<file path="src/rtl/pipeline_ctrl_if.sv">
// pipeline_ctrl_if: stall/flush request and control bundle between the pipeline stages and pipeline_ctrl.
// STALL_PERF_EN adds the stall-cycle performance counter signal.
interface pipeline_ctrl_if #(parameter int PC_W = 32) ();
  logic            stallreq_id_i;
  logic            stallreq_ex_i;
  logic            stallreq_mem_i;
  logic            flush_req_i;
  logic [PC_W-1:0] flush_pc_i;
  logic [5:0]      stall_o;
  logic            flush_o;
  logic [PC_W-1:0] new_pc_o;
  logic            fault_o;
`ifdef STALL_PERF_EN
  logic [31:0]     perf_stall_cnt_o;
  modport master (output stallreq_id_i, stallreq_ex_i, stallreq_mem_i, flush_req_i, flush_pc_i,
                  input stall_o, flush_o, new_pc_o, fault_o, perf_stall_cnt_o);
  modport slave  (input stallreq_id_i, stallreq_ex_i, stallreq_mem_i, flush_req_i, flush_pc_i,
                  output stall_o, flush_o, new_pc_o, fault_o, perf_stall_cnt_o);
`else
  modport master (output stallreq_id_i, stallreq_ex_i, stallreq_mem_i, flush_req_i, flush_pc_i,
                  input stall_o, flush_o, new_pc_o, fault_o);
  modport slave  (input stallreq_id_i, stallreq_ex_i, stallreq_mem_i, flush_req_i, flush_pc_i,
                  output stall_o, flush_o, new_pc_o, fault_o);
`endif
endinterface

</file>
<file path="src/rtl/pipeline_ctrl.sv">
// pipeline_ctrl: merges stage stall requests, sequences branch flushes and runs a MEM-stall watchdog.
// STALL_PERF_EN adds a saturating count of stalled cycles.
module pipeline_ctrl #(
  parameter int PC_W           = 32,
  parameter int TIMEOUT_CYCLES = 256
) (
  input logic           clk,
  input logic           rst,
  pipeline_ctrl_if.slave bus
);
  localparam int CW = TIMEOUT_CYCLES > 0 ? $clog2(TIMEOUT_CYCLES + 1) : 1;
  localparam logic [CW-1:0] LAST = CW'(TIMEOUT_CYCLES - 1);
  typedef enum logic [1:0] {RUN, FLUSH, FAULT} state_t;
  state_t          state, state_n;
  logic            pend, pend_n, flush_n, fault_n, accept, timeout;
  logic [PC_W-1:0] pend_pc, pend_pc_n, new_pc_n;
  logic [CW-1:0]   cnt, cnt_n;
  wire mem = bus.stallreq_mem_i;
  assign accept  = state == RUN && (bus.flush_req_i || pend) && !mem;
  assign timeout = TIMEOUT_CYCLES != 0 && state == RUN && mem && cnt == LAST;
  // an accepted flush squashes the younger ID/EX stalls in the same cycle
  assign bus.stall_o = rst             ? 6'b000000 :
                       state == FAULT  ? 6'b111111 :
                       state == FLUSH || accept ? 6'b000000 :
                       mem             ? 6'b011111 :
                       bus.stallreq_ex_i ? 6'b001111 :
                       bus.stallreq_id_i ? 6'b000111 : 6'b000000;
  always_comb begin
    state_n   = state;
    pend_n    = pend;
    pend_pc_n = pend_pc;
    new_pc_n  = bus.new_pc_o;
    flush_n   = 1'b0;
    fault_n   = bus.fault_o;
    cnt_n     = '0;
    if (state == RUN) begin
      cnt_n = (mem && TIMEOUT_CYCLES != 0) ? cnt + 1'b1 : '0;
      if (timeout) begin
        state_n = FAULT;
        fault_n = 1'b1;
        pend_n  = 1'b0;
      end else if (accept) begin
        state_n  = FLUSH;
        flush_n  = 1'b1;
        new_pc_n = pend ? pend_pc : bus.flush_pc_i;
        pend_n   = 1'b0;
      end else if (bus.flush_req_i && !pend) begin
        pend_n    = 1'b1;
        pend_pc_n = bus.flush_pc_i;
      end
    end else begin
      state_n = state == FLUSH ? RUN : FAULT;
    end
  end
  always_ff @(posedge clk) begin
    if (rst) begin
      state        <= RUN;
      pend         <= 1'b0;
      pend_pc      <= '0;
      cnt          <= '0;
      bus.flush_o  <= 1'b0;
      bus.new_pc_o <= '0;
      bus.fault_o  <= 1'b0;
    end else begin
      state        <= state_n;
      pend         <= pend_n;
      pend_pc      <= pend_pc_n;
      cnt          <= cnt_n;
      bus.flush_o  <= flush_n;
      bus.new_pc_o <= new_pc_n;
      bus.fault_o  <= fault_n;
    end
  end
`ifdef STALL_PERF_EN
  always_ff @(posedge clk) begin
    if (rst) bus.perf_stall_cnt_o <= '0;
    else if (|bus.stall_o && bus.perf_stall_cnt_o != 32'hFFFF_FFFF) bus.perf_stall_cnt_o <= bus.perf_stall_cnt_o + 1'b1;
  end
`endif
endmodule

</file>
<file path="src/flat_wrapper.sv">
// flat-port wrapper written by rule: the top's interface ports become plain ports
module pipeline_ctrl_flat 
#(
  parameter int PC_W           = 32,
  parameter int TIMEOUT_CYCLES = 256
)
  (clk, rst, bus_stallreq_id_i, bus_stallreq_ex_i, bus_stallreq_mem_i, bus_flush_req_i, bus_flush_pc_i, bus_stall_o, bus_flush_o, bus_new_pc_o, bus_fault_o);
  pipeline_ctrl_if #(.PC_W(PC_W)) bus_i ();
  input logic clk;
  input logic rst;
  input wire logic [$bits(bus_i.stallreq_id_i)-1:0] bus_stallreq_id_i;
  input wire logic [$bits(bus_i.stallreq_ex_i)-1:0] bus_stallreq_ex_i;
  input wire logic [$bits(bus_i.stallreq_mem_i)-1:0] bus_stallreq_mem_i;
  input wire logic [$bits(bus_i.flush_req_i)-1:0] bus_flush_req_i;
  input wire logic [$bits(bus_i.flush_pc_i)-1:0] bus_flush_pc_i;
  output wire logic [$bits(bus_i.stall_o)-1:0] bus_stall_o;
  output wire logic [$bits(bus_i.flush_o)-1:0] bus_flush_o;
  output wire logic [$bits(bus_i.new_pc_o)-1:0] bus_new_pc_o;
  output wire logic [$bits(bus_i.fault_o)-1:0] bus_fault_o;
  assign bus_i.stallreq_id_i = bus_stallreq_id_i;
  assign bus_i.stallreq_ex_i = bus_stallreq_ex_i;
  assign bus_i.stallreq_mem_i = bus_stallreq_mem_i;
  assign bus_i.flush_req_i = bus_flush_req_i;
  assign bus_i.flush_pc_i = bus_flush_pc_i;
  assign bus_stall_o = bus_i.stall_o;
  assign bus_flush_o = bus_i.flush_o;
  assign bus_new_pc_o = bus_i.new_pc_o;
  assign bus_fault_o = bus_i.fault_o;
  pipeline_ctrl #(.PC_W(PC_W), .TIMEOUT_CYCLES(TIMEOUT_CYCLES)) u_core (.clk(clk), .rst(rst), .bus(bus_i));
endmodule
</file>
<file path="config.mk">
export PLATFORM = asap7
export DESIGN_NAME = pipeline_ctrl_flat
export DESIGN_NICKNAME = d
export VERILOG_FILES = /design/src/rtl/pipeline_ctrl_if.sv /design/src/rtl/pipeline_ctrl.sv /design/src/flat_wrapper.sv
export SDC_FILE = /design/constraint.sdc
export NUM_CORES = 1
export LEC_CHECK = 0
export BUFFER_PORTS_ARGS = -buffer_cell BUFx2_ASAP7_75t_R
export CORE_MARGIN = 0.5
export CORE_UTILIZATION = 40
export CORNER = BC
export DETAILED_ROUTE_END_ITERATION = 8
export SLEW_MARGIN = 25
export SYNTH_ARGS = -nofsm -noshare
export SYNTH_HDL_FRONTEND = slang
export SYNTH_SLANG_ARGS = --single-unit
</file>
<file path="constraint.sdc">
# times in ps, capacitances in fF
create_clock -name clk -period 510 [get_ports clk]
set_clock_uncertainty 20 [all_clocks]
set_input_delay 51 -clock clk [delete_from_list [all_inputs] [get_ports clk]]
set_output_delay 51 -clock clk [all_outputs]
set_load 0.5 [all_outputs]
</file>
==> metrics.json, run 1 <==
{
  "logic_synthesis": {
    "synthesis.area_per_instance_sq_um": 0.141,
    "synth.distinct_cells": 31,
    "seq_area_frac_synth_pct": 40.8,
    "mappedNetlistNets": 433,
    "postSynthCellCount": 395,
    "ys_seq_elements": 78,
    "syn_area_sq_um": 55.7,
    "yosys_warnings": 1
  },
  "grt": {
    "globalRouteOverflowTotal": 0,
    "grt_usage_pct": 7.85,
    "first_pass_grt_wire_length_mm": 1.65,
    "grt_max_degree": 67,
    "first_global_vias": 3669
  },
  "finish": {
    "fillCellCount": 735,
    "finish.cell_count_without_fillers": 542,
    "mostFrequentLayoutCells": "BUFx2_ASAP7_75t_R, DFFHQNx1_ASAP7_75t_R, INVx1_ASAP7_75t_R",
    "drive_gt1_share_pct": 39.9,
    "area.growth.synth_to_final_pct": 13.7,
    "diodes": 0,
    "design.final.nets": 489
  },
  "detailed_routing": {
    "m3_length_um": 465,
    "first_iter_violations": 73,
    "route.final.wire_length_um": 988,
    "routed_vias": 3663,
    "detail_route.vias_per_cell": 6.76,
    "topRoutingLayerUsed": "M5",
    "dr_wl_m4_um": 69,
    "detailedRoute.firstPassIterationCount": 4,
    "drt-wirelength-per-cell_um": 1.82,
    "detail-route-antenna-nets": 0,
    "drt_drc_violations_left": 0,
    "m2_length_um": 426
  },
  "placed_design": {
    "io_buffer_count": 77,
    "post-dp-hpwl_um": 593,
    "gp_congestion": 0.519,
    "dpl.cell_count": 526
  },
  "die": {
    "design.portCount": 78,
    "die_y_um": 12.8,
    "initial_utilization_pct": 41.0,
    "fp-row-count": 43,
    "floorplan.die.width_um": 12.8,
    "die_area_sq_um": 164,
    "placeableCoreArea_sq_um": 136
  },
  "setup_path": {
    "crit_chain": "NAND2x1 -> AO211x2 -> AO21x1 -> AO32x1 -> BUFx2",
    "crit_family": "compound AO/OA/AOI/OAI gates",
    "path_class": "flop to primary output",
    "top_fanout_value_on_the_critical_path": 35,
    "worstSetupStartpointType": "flop",
    "cp-end-kind": "primary output",
    "crit_required_ps": 439,
    "max_stage_delay_ps": 63,
    "critical_path.slowest_cell": "AO211x2_ASAP7_75t_R",
    "cp_data_arrival_time_ps": 252,
    "crit_path_buf_inv_count": 1
  },
  "timing": {
    "worst_slew_pin_tran_ps": 160,
    "setup_viol": 0,
    "hold_violations": 0,
    "max_freq_mhz": 3100,
    "holdWs_ps": 10.8,
    "slew_viol_final": 0,
    "min_period_ps": 323,
    "slew-limit-headroom_pct": 50.1,
    "final_worst_path_period_share_pct": 63.3,
    "fin_setup_tns_ps": 0,
    "rsz_0062_raised_after_global_routing": "false"
  },
  "pwr": {
    "static-leakage-power_nw": 33.6,
    "power.ir.vdd_worst_v": 0.00267,
    "power.density_nw_per_um2": 8530
  },
  "min_path": {
    "worstHoldPathType": "input pin to flop"
  },
  "clocking": {
    "clk_root_buffer_cell": "BUFx4_ASAP7_75t_R",
    "clock_tree.buffer_depth": 2,
    "cts_buffers": 9,
    "cts-resized-gates": 0,
    "tritoncts_clock_tree": "done",
    "clk-insertion-delay-late_ps": 47,
    "clk_pin_slew_worst_paths_ps": 18,
    "post_cts_hold_buffer_count": 0,
    "cts_htree_levels": 3,
    "cts_setup_buffers": 0,
    "clock_sink_count": 78
  },
  "status": {
    "outcome": "completed"
  },
  "run": {
    "timing.max_cap.violations": 0
  }
}
[layout make-up]
type,count,area (sq um),share of cell area (%)
multi-input combinational,208,26.7,42.2
sequential,78,22.7,35.9
timing repair buffer,80,5.88,9.27
clock buffer,16,2.27,3.59
tap,86,2.51,3.96
inverter,74,3.24,5.11
[path summary, 6_finish.rpt]
path,endpoint,slack [ps],from,depth (start not counted)
hold reg to reg,u_core.bus.fault_o,17,u_core.bus.fault_o,1
setup / recovery,bus_stall_o[2],187,u_core.state[1],5
hold / removal,u_core.pend,11,bus_flush_req_i,3
setup reg to reg,u_core.pend_pc[20],248,u_core.pend,4
[through the flow]
step | worst slack (ps) | total power (W) | cell area [sq um] | utilization, %
finish | 187 | 0.000541 | 63.4 | 46.6
global route | 179 | 0.000557 | 63.4 | 46.6
CTS | 189 | 0.000544 | 63.4 | 46.6
detailed placement | 221 | 0.000355 | 61.1 | 44.9
global placement | 221 | 0.000355 | 61.1 | 44.9
floorplan | 292 | 0.000336 | 55.7 | -
[worst register-to-register path, stage by stage (launching register included)]
cell	delay, ps
DFFHQNx1_ASAP7_75t_R	42
BUFx3_ASAP7_75t_R	41
NAND2x1_ASAP7_75t_R	56
AO21x2_ASAP7_75t_R	57
AOI221x1_ASAP7_75t_R	39
[power breakdown]
part | internal, W | leakage [nW] | switching (W) | total (W)
registers | 0.000253 | 12.7 | 0.0000112 | 0.000264
clock network | 0.000115 | 1.96 | 0.0000794 | 0.000194
logic | 0.0000395 | 18.9 | 0.0000429 | 0.0000823
[state kept, by name (all words and copies together), names as in the netlist]
| signal | count |
|---|---|
| u_core.bus.flush_o | 1 |
| u_core.cnt | 9 |
| u_core.bus.new_pc_o | 32 |
| u_core.state | 2 |
| u_core.pend_pc | 32 |
| u_core.bus.fault_o | 1 |
| u_core.pend | 1 |
[kinds of logic (layout without fill, tap and decap cells)]
| logic type | Yosys count | count (layout) | synth area share [%] |
|---|---|---|---|
| buffers and inverters | 109 | 170 | 11.2 |
| AO/OA/AOI/OAI | 110 | 110 | 31.4 |
| flip-flops | 78 | 78 | 40.8 |
| XOR/XNOR | 3 | 3 | 0.863 |
| adder cells (fa/ha/maj) | 1 | 1 | 0.235 |
| AND/OR/NAND/NOR | 94 | 94 | 15.5 |
[synth_stat cells, drive strengths merged]
cell type	n	area (sq um)
AOI221	32	6.53
OA211	33	3.85
OR5	1	0.131
NOR2	1	0.0875
OAI21	2	0.233
DFFHQN	78	22.7
AO21	4	0.365
AOI211	32	5.60
INV	74	3.24
XNOR2	1	0.160
MAJ	1	0.131
AND2	9	0.787
NAND2	5	0.496
AO211	1	0.233
OA21	1	0.102
OR3	2	0.175
OR2	33	2.92
AND3	39	3.41
BUF	35	3.02
XOR2	2	0.321
AND4	3	0.321
AO32	2	0.233
AOI21	3	0.350
NOR3	1	0.292
[metal layers]
layer	vias up	track usage (%)
M1	1486	-
M2	1962	17.7
M3	164	15.3
M4	51	3.33
M5	0	2.07
M6	0	0
M7	-	0
Note: power is estimated with default switching activity, not from simulation.
==> inputs of run 2 (changes only) <==
- clock period: 510 -> 308 ps (I/O delays scaled with it)
==> run 2 against run 1 <==
Net effect:
- non-clock buffer count increased by 37
- count of clock-buffer cells in the layout down 1
- sequential cell count stayed put
- setup slack got worse by 160 ps
- register-to-register slack worse by 180 ps
- first-iteration DRC count decreased by 14%
- total power grew 61%
- sequential share of layout area fell by 1.4 points
- core utilization is 1.9 points higher
- worst hold slack got worse by 7.6 ps
- critical path depth did not move
- critical path type unchanged
==> metrics.json, run 2 (synthesis results as in run 1) <==
{
  "status": {
    "outcome": {"value": "completed", "change": "unchanged"}
  },
  "grt": {
    "globalRouteOverflowTotal": {"value": 0, "change": "unchanged"},
    "first_global_vias": {"value": 3811, "change": "was 3669"},
    "grt_usage": {"value": 7.99, "unit": "%", "change": "was 7.85%"},
    "grt_max_degree": {"value": 67, "change": "unchanged"},
    "first_pass_grt_wire_length": {"value": 1.70, "unit": "mm", "change": "was 1.65 mm"}
  },
  "die": {
    "design.portCount": {"value": 78, "change": "unchanged"},
    "placeableCoreArea": {"value": 136, "unit": "sq um", "change": "unchanged"},
    "fp-row-count": {"value": 43, "change": "unchanged"},
    "floorplan.die.width": {"value": 12.8, "unit": "um", "change": "unchanged"},
    "die_y": {"value": 12.8, "unit": "um", "change": "unchanged"},
    "die_area": {"value": 164, "unit": "sq um", "change": "unchanged"},
    "initial_utilization": {"value": 41.0, "unit": "%", "change": "unchanged"}
  },
  "placed_design": {
    "gp_congestion": {"value": 0.520, "change": "was 0.519"},
    "io_buffer_count": {"value": 77, "change": "unchanged"},
    "post-dp-hpwl": {"value": 617, "unit": "um", "change": "was 593 um"},
    "post_placement_worst_setup_slack": {"value": 65.4, "unit": "ps", "change": "was 221 ps"},
    "dpl.cell_count": {"value": 529, "change": "was 526"}
  },
  "timing": {
    "finalWorstSetupSlack": {"value": 31.0, "unit": "ps", "change": "was 187 ps"},
    "rsz_0062_raised_after_global_routing": {"value": "false", "change": "unchanged"},
    "hold_violations": {"value": 0, "change": "unchanged"},
    "setup_viol": {"value": 0, "change": "unchanged"},
    "fin_setup_tns": {"value": 0, "unit": "ps", "change": "unchanged"},
    "holdWs": {"value": 3.19, "unit": "ps", "change": "was 10.8 ps"},
    "min_period_ps": 277,
    "final_worst_path_period_share_pct": 89.9,
    "slew_viol_final": {"value": 0, "change": "unchanged"},
    "max_freq_mhz": 3610,
    "worst_slew_pin_tran": {"value": 151, "unit": "ps", "change": "was 160 ps"},
    "slew-limit-headroom": {"value": 52.7, "unit": "%", "change": "was 50.1%"}
  },
  "clocking": {
    "cts_buffers": {"value": 9, "change": "unchanged"},
    "tritoncts_clock_tree": {"value": "done", "change": "unchanged"},
    "clk_pin_slew_worst_paths": {"value": 17, "unit": "ps", "change": "was 18 ps"},
    "clk-insertion-delay-late": {"value": 48, "unit": "ps", "change": "was 47 ps"},
    "cts_setup_buffers": {"value": 0, "change": "unchanged"},
    "clock_tree.buffer_depth": {"value": 2, "change": "unchanged"},
    "clk_root_buffer_cell": {"value": "BUFx4_ASAP7_75t_R", "change": "unchanged"},
    "clock_sink_count": {"value": 78, "change": "unchanged"},
    "cts_htree_levels": {"value": 3, "change": "unchanged"},
    "post_cts_hold_buffer_count": {"value": 34, "change": "was 0"},
    "cts-resized-gates": {"value": 0, "change": "unchanged"}
  },
  "setup_path": {
    "cp-end-kind": {"value": "primary output", "change": "unchanged"},
    "cp_data_arrival_time": {"value": 226, "unit": "ps", "change": "was 252 ps"},
    "crit_family": {"value": "compound AO/OA/AOI/OAI gates", "change": "unchanged"},
    "top_fanout_value_on_the_critical_path": {"value": 21, "change": "was 35"},
    "crit_chain": {"value": "BUFx3 -> AO211x2 -> AO21x1 -> AO32x1 -> BUFx2", "change": "was NAND2x1 -> AO211x2 -> AO21x1 -> AO32x1 -> BUFx2"},
    "r2r.worst_path.cells": {"value": 4, "change": "unchanged"},
    "regToRegEndpoint": {"value": "u_core.pend_pc[13]", "change": "was u_core.pend_pc[20]"},
    "crit_required": {"value": 257, "unit": "ps", "change": "was 439 ps"},
    "crit_path_buf_inv_count": {"value": 2, "change": "was 1"},
    "worst_r2r_startpoint": {"value": "u_core.cnt[0]", "change": "was u_core.pend"},
    "crit_start": {"value": "u_core.pend", "change": "was u_core.state[1]"},
    "path_class": {"value": "flop to primary output", "change": "unchanged"},
    "critical_path.slowest_cell": {"value": "AO211x2_ASAP7_75t_R", "change": "unchanged"},
    "worst-r2r-setup-slack": {"value": 66, "unit": "ps", "change": "was 248 ps"},
    "worstSetupStartpointType": {"value": "flop", "change": "unchanged"},
    "max_stage_delay": {"value": 50, "unit": "ps", "change": "was 63 ps"}
  },
  "pwr": {
    "power.share.clock": {"value": 33.1, "unit": "%", "change": "was 35.9%"},
    "power.ir.vdd_worst": {"value": 0.00428, "unit": "V", "change": "was 0.00267 V"},
    "static-leakage-power": {"value": 35.1, "unit": "nW", "change": "was 33.6 nW"},
    "share_comb_of_total_power": {"value": 16.8, "unit": "%", "change": "was 15.2%"},
    "p_int": {"value": 0.000648, "unit": "W", "change": "was 0.000407 W"},
    "seqPwrFrac": {"value": 50.1, "unit": "%", "change": "was 48.8%"},
    "switching_share": {"value": 25.7, "unit": "%", "change": "was 24.7%"},
    "switching_power": {"value": 0.000225, "unit": "W", "change": "was 0.000133 W"},
    "power.density": {"value": 13200, "unit": "nW/um^2", "change": "was 8530 nW/um^2"}
  },
  "finish": {
    "area.growth.synth_to_final": {"value": 18.2, "unit": "%", "change": "was 13.7%"},
    "diodes": {"value": 0, "change": "unchanged"},
    "layout_top_registers": {"value": "u_core.bus.new_pc_o x32, u_core.pend_pc x32, u_core.cnt x9", "change": "unchanged"},
    "drive_gt1_share": {"value": 44.4, "unit": "%", "change": "was 39.9%"},
    "final_core_utilization": {"value": 48.4, "unit": "%", "change": "was 46.6%"},
    "mostFrequentLayoutCells": {"value": "BUFx2_ASAP7_75t_R, DFFHQNx1_ASAP7_75t_R, INVx1_ASAP7_75t_R", "change": "unchanged"},
    "design.final.nets": {"value": 526, "change": "was 489"},
    "finish.cell_count_without_fillers": {"value": 579, "change": "was 542"},
    "seq_area": {"value": 22.7, "unit": "sq um", "change": "unchanged"},
    "most_frequent_standard_cell_in_the_layout_excluding_fill_and_tap_cells": "BUFx2_ASAP7_75t_R",
    "multi_input_area": {"value": 26.7, "unit": "sq um", "change": "unchanged"},
    "fillCellCount": {"value": 705, "change": "was 735"}
  },
  "run": {
    "timing.max_cap.violations": {"value": 0, "change": "unchanged"}
  },
  "detailed_routing": {
    "route.final.wire_length": {"value": 1.01, "unit": "mm", "change": "was 988 um"},
    "first_iter_violations": {"value": 63, "change": "was 73"},
    "detail_route.vias_per_cell": {"value": 6.61, "change": "was 6.76"},
    "detail-route-antenna-nets": {"value": 0, "change": "unchanged"},
    "routed_vias": {"value": 3828, "change": "was 3663"},
    "detailedRoute.firstPassIterationCount": {"value": 4, "change": "unchanged"},
    "drt_drc_violations_left": {"value": 0, "change": "unchanged"},
    "drt-wirelength-per-cell": {"value": 1.74, "unit": "um", "change": "was 1.82 um"}
  },
  "min_path": {
    "hold_path_depth": {"value": 3, "change": "unchanged"},
    "worstHoldPathType": {"value": "input pin to flop", "change": "unchanged"},
    "hold_end": {"value": "u_core.state[0]", "change": "was u_core.pend"},
    "min-delay-start": {"value": "rst", "change": "was bus_flush_req_i"}
  }
}
==> run 2: worst max path at each step <==
| stage | cells after the start | slack [ps] | end |
|---|---|---|---|
| final | 5 | 31 | bus_stall_o[1] |
| after global routing | 5 | 20 | bus_stall_o[1] |
| after CTS | 5 | 30 | bus_stall_o[1] |
| after detailed placement | 4 | 65 | u_core.pend_pc[7] |
| after global placement | 4 | 71 | u_core.pend_pc[16] |
| after floorplan | 5 | 107 | u_core.pend_pc[10] |
==> run 2: worst reg2reg max path: cells and delay by family (launching register included) <==
family	cells	stage delay, ps
AND/OR/NAND/NOR	2	70
flip-flops	1	50
AO/OA/AOI/OAI	2	96
==> run 2: power by group through the flow <==
stage                     logic, W  clock network, W  registers (W)
after global placement    0.000137                 0       0.000451
after detailed placement  0.000138                 0       0.000451
final                     0.000147          0.000289       0.000437
after global routing      0.000155          0.000306       0.000438
after CTS                 0.000148          0.000292       0.000437
after floorplan           0.000107                 0       0.000449
==> run 2: cell type report <==
type	count	share of cell area, %
well taps	86	3.81
clock inverters	1	0.111
repair buffers	117	13.2
inverters	74	4.91
clock buffers	15	2.92
multi-input cells	208	40.6
flip-flops and latches	78	34.5
==> run 2: metal layers <==
layer | wire (um) | track usage [%] | up-vias
M5 | 40 | 3.25 | 0
M3 | 465 | 14.7 | 147
M4 | 58 | 2.40 | 53
M6 | 0 | 0 | 0
M2 | 441 | 19.0 | 2068
M7 | 0 | 0 | -
M1 | - | - | 1560
==> run 2: through the flow <==
stage | instance area, sq um | power [W]
after global routing | 65.9 | 0.000899
final | 65.9 | 0.000873
after global placement | 61.4 | 0.000588
after detailed placement | 61.4 | 0.000588
after CTS | 65.9 | 0.000878
after floorplan | 55.7 | 0.000556
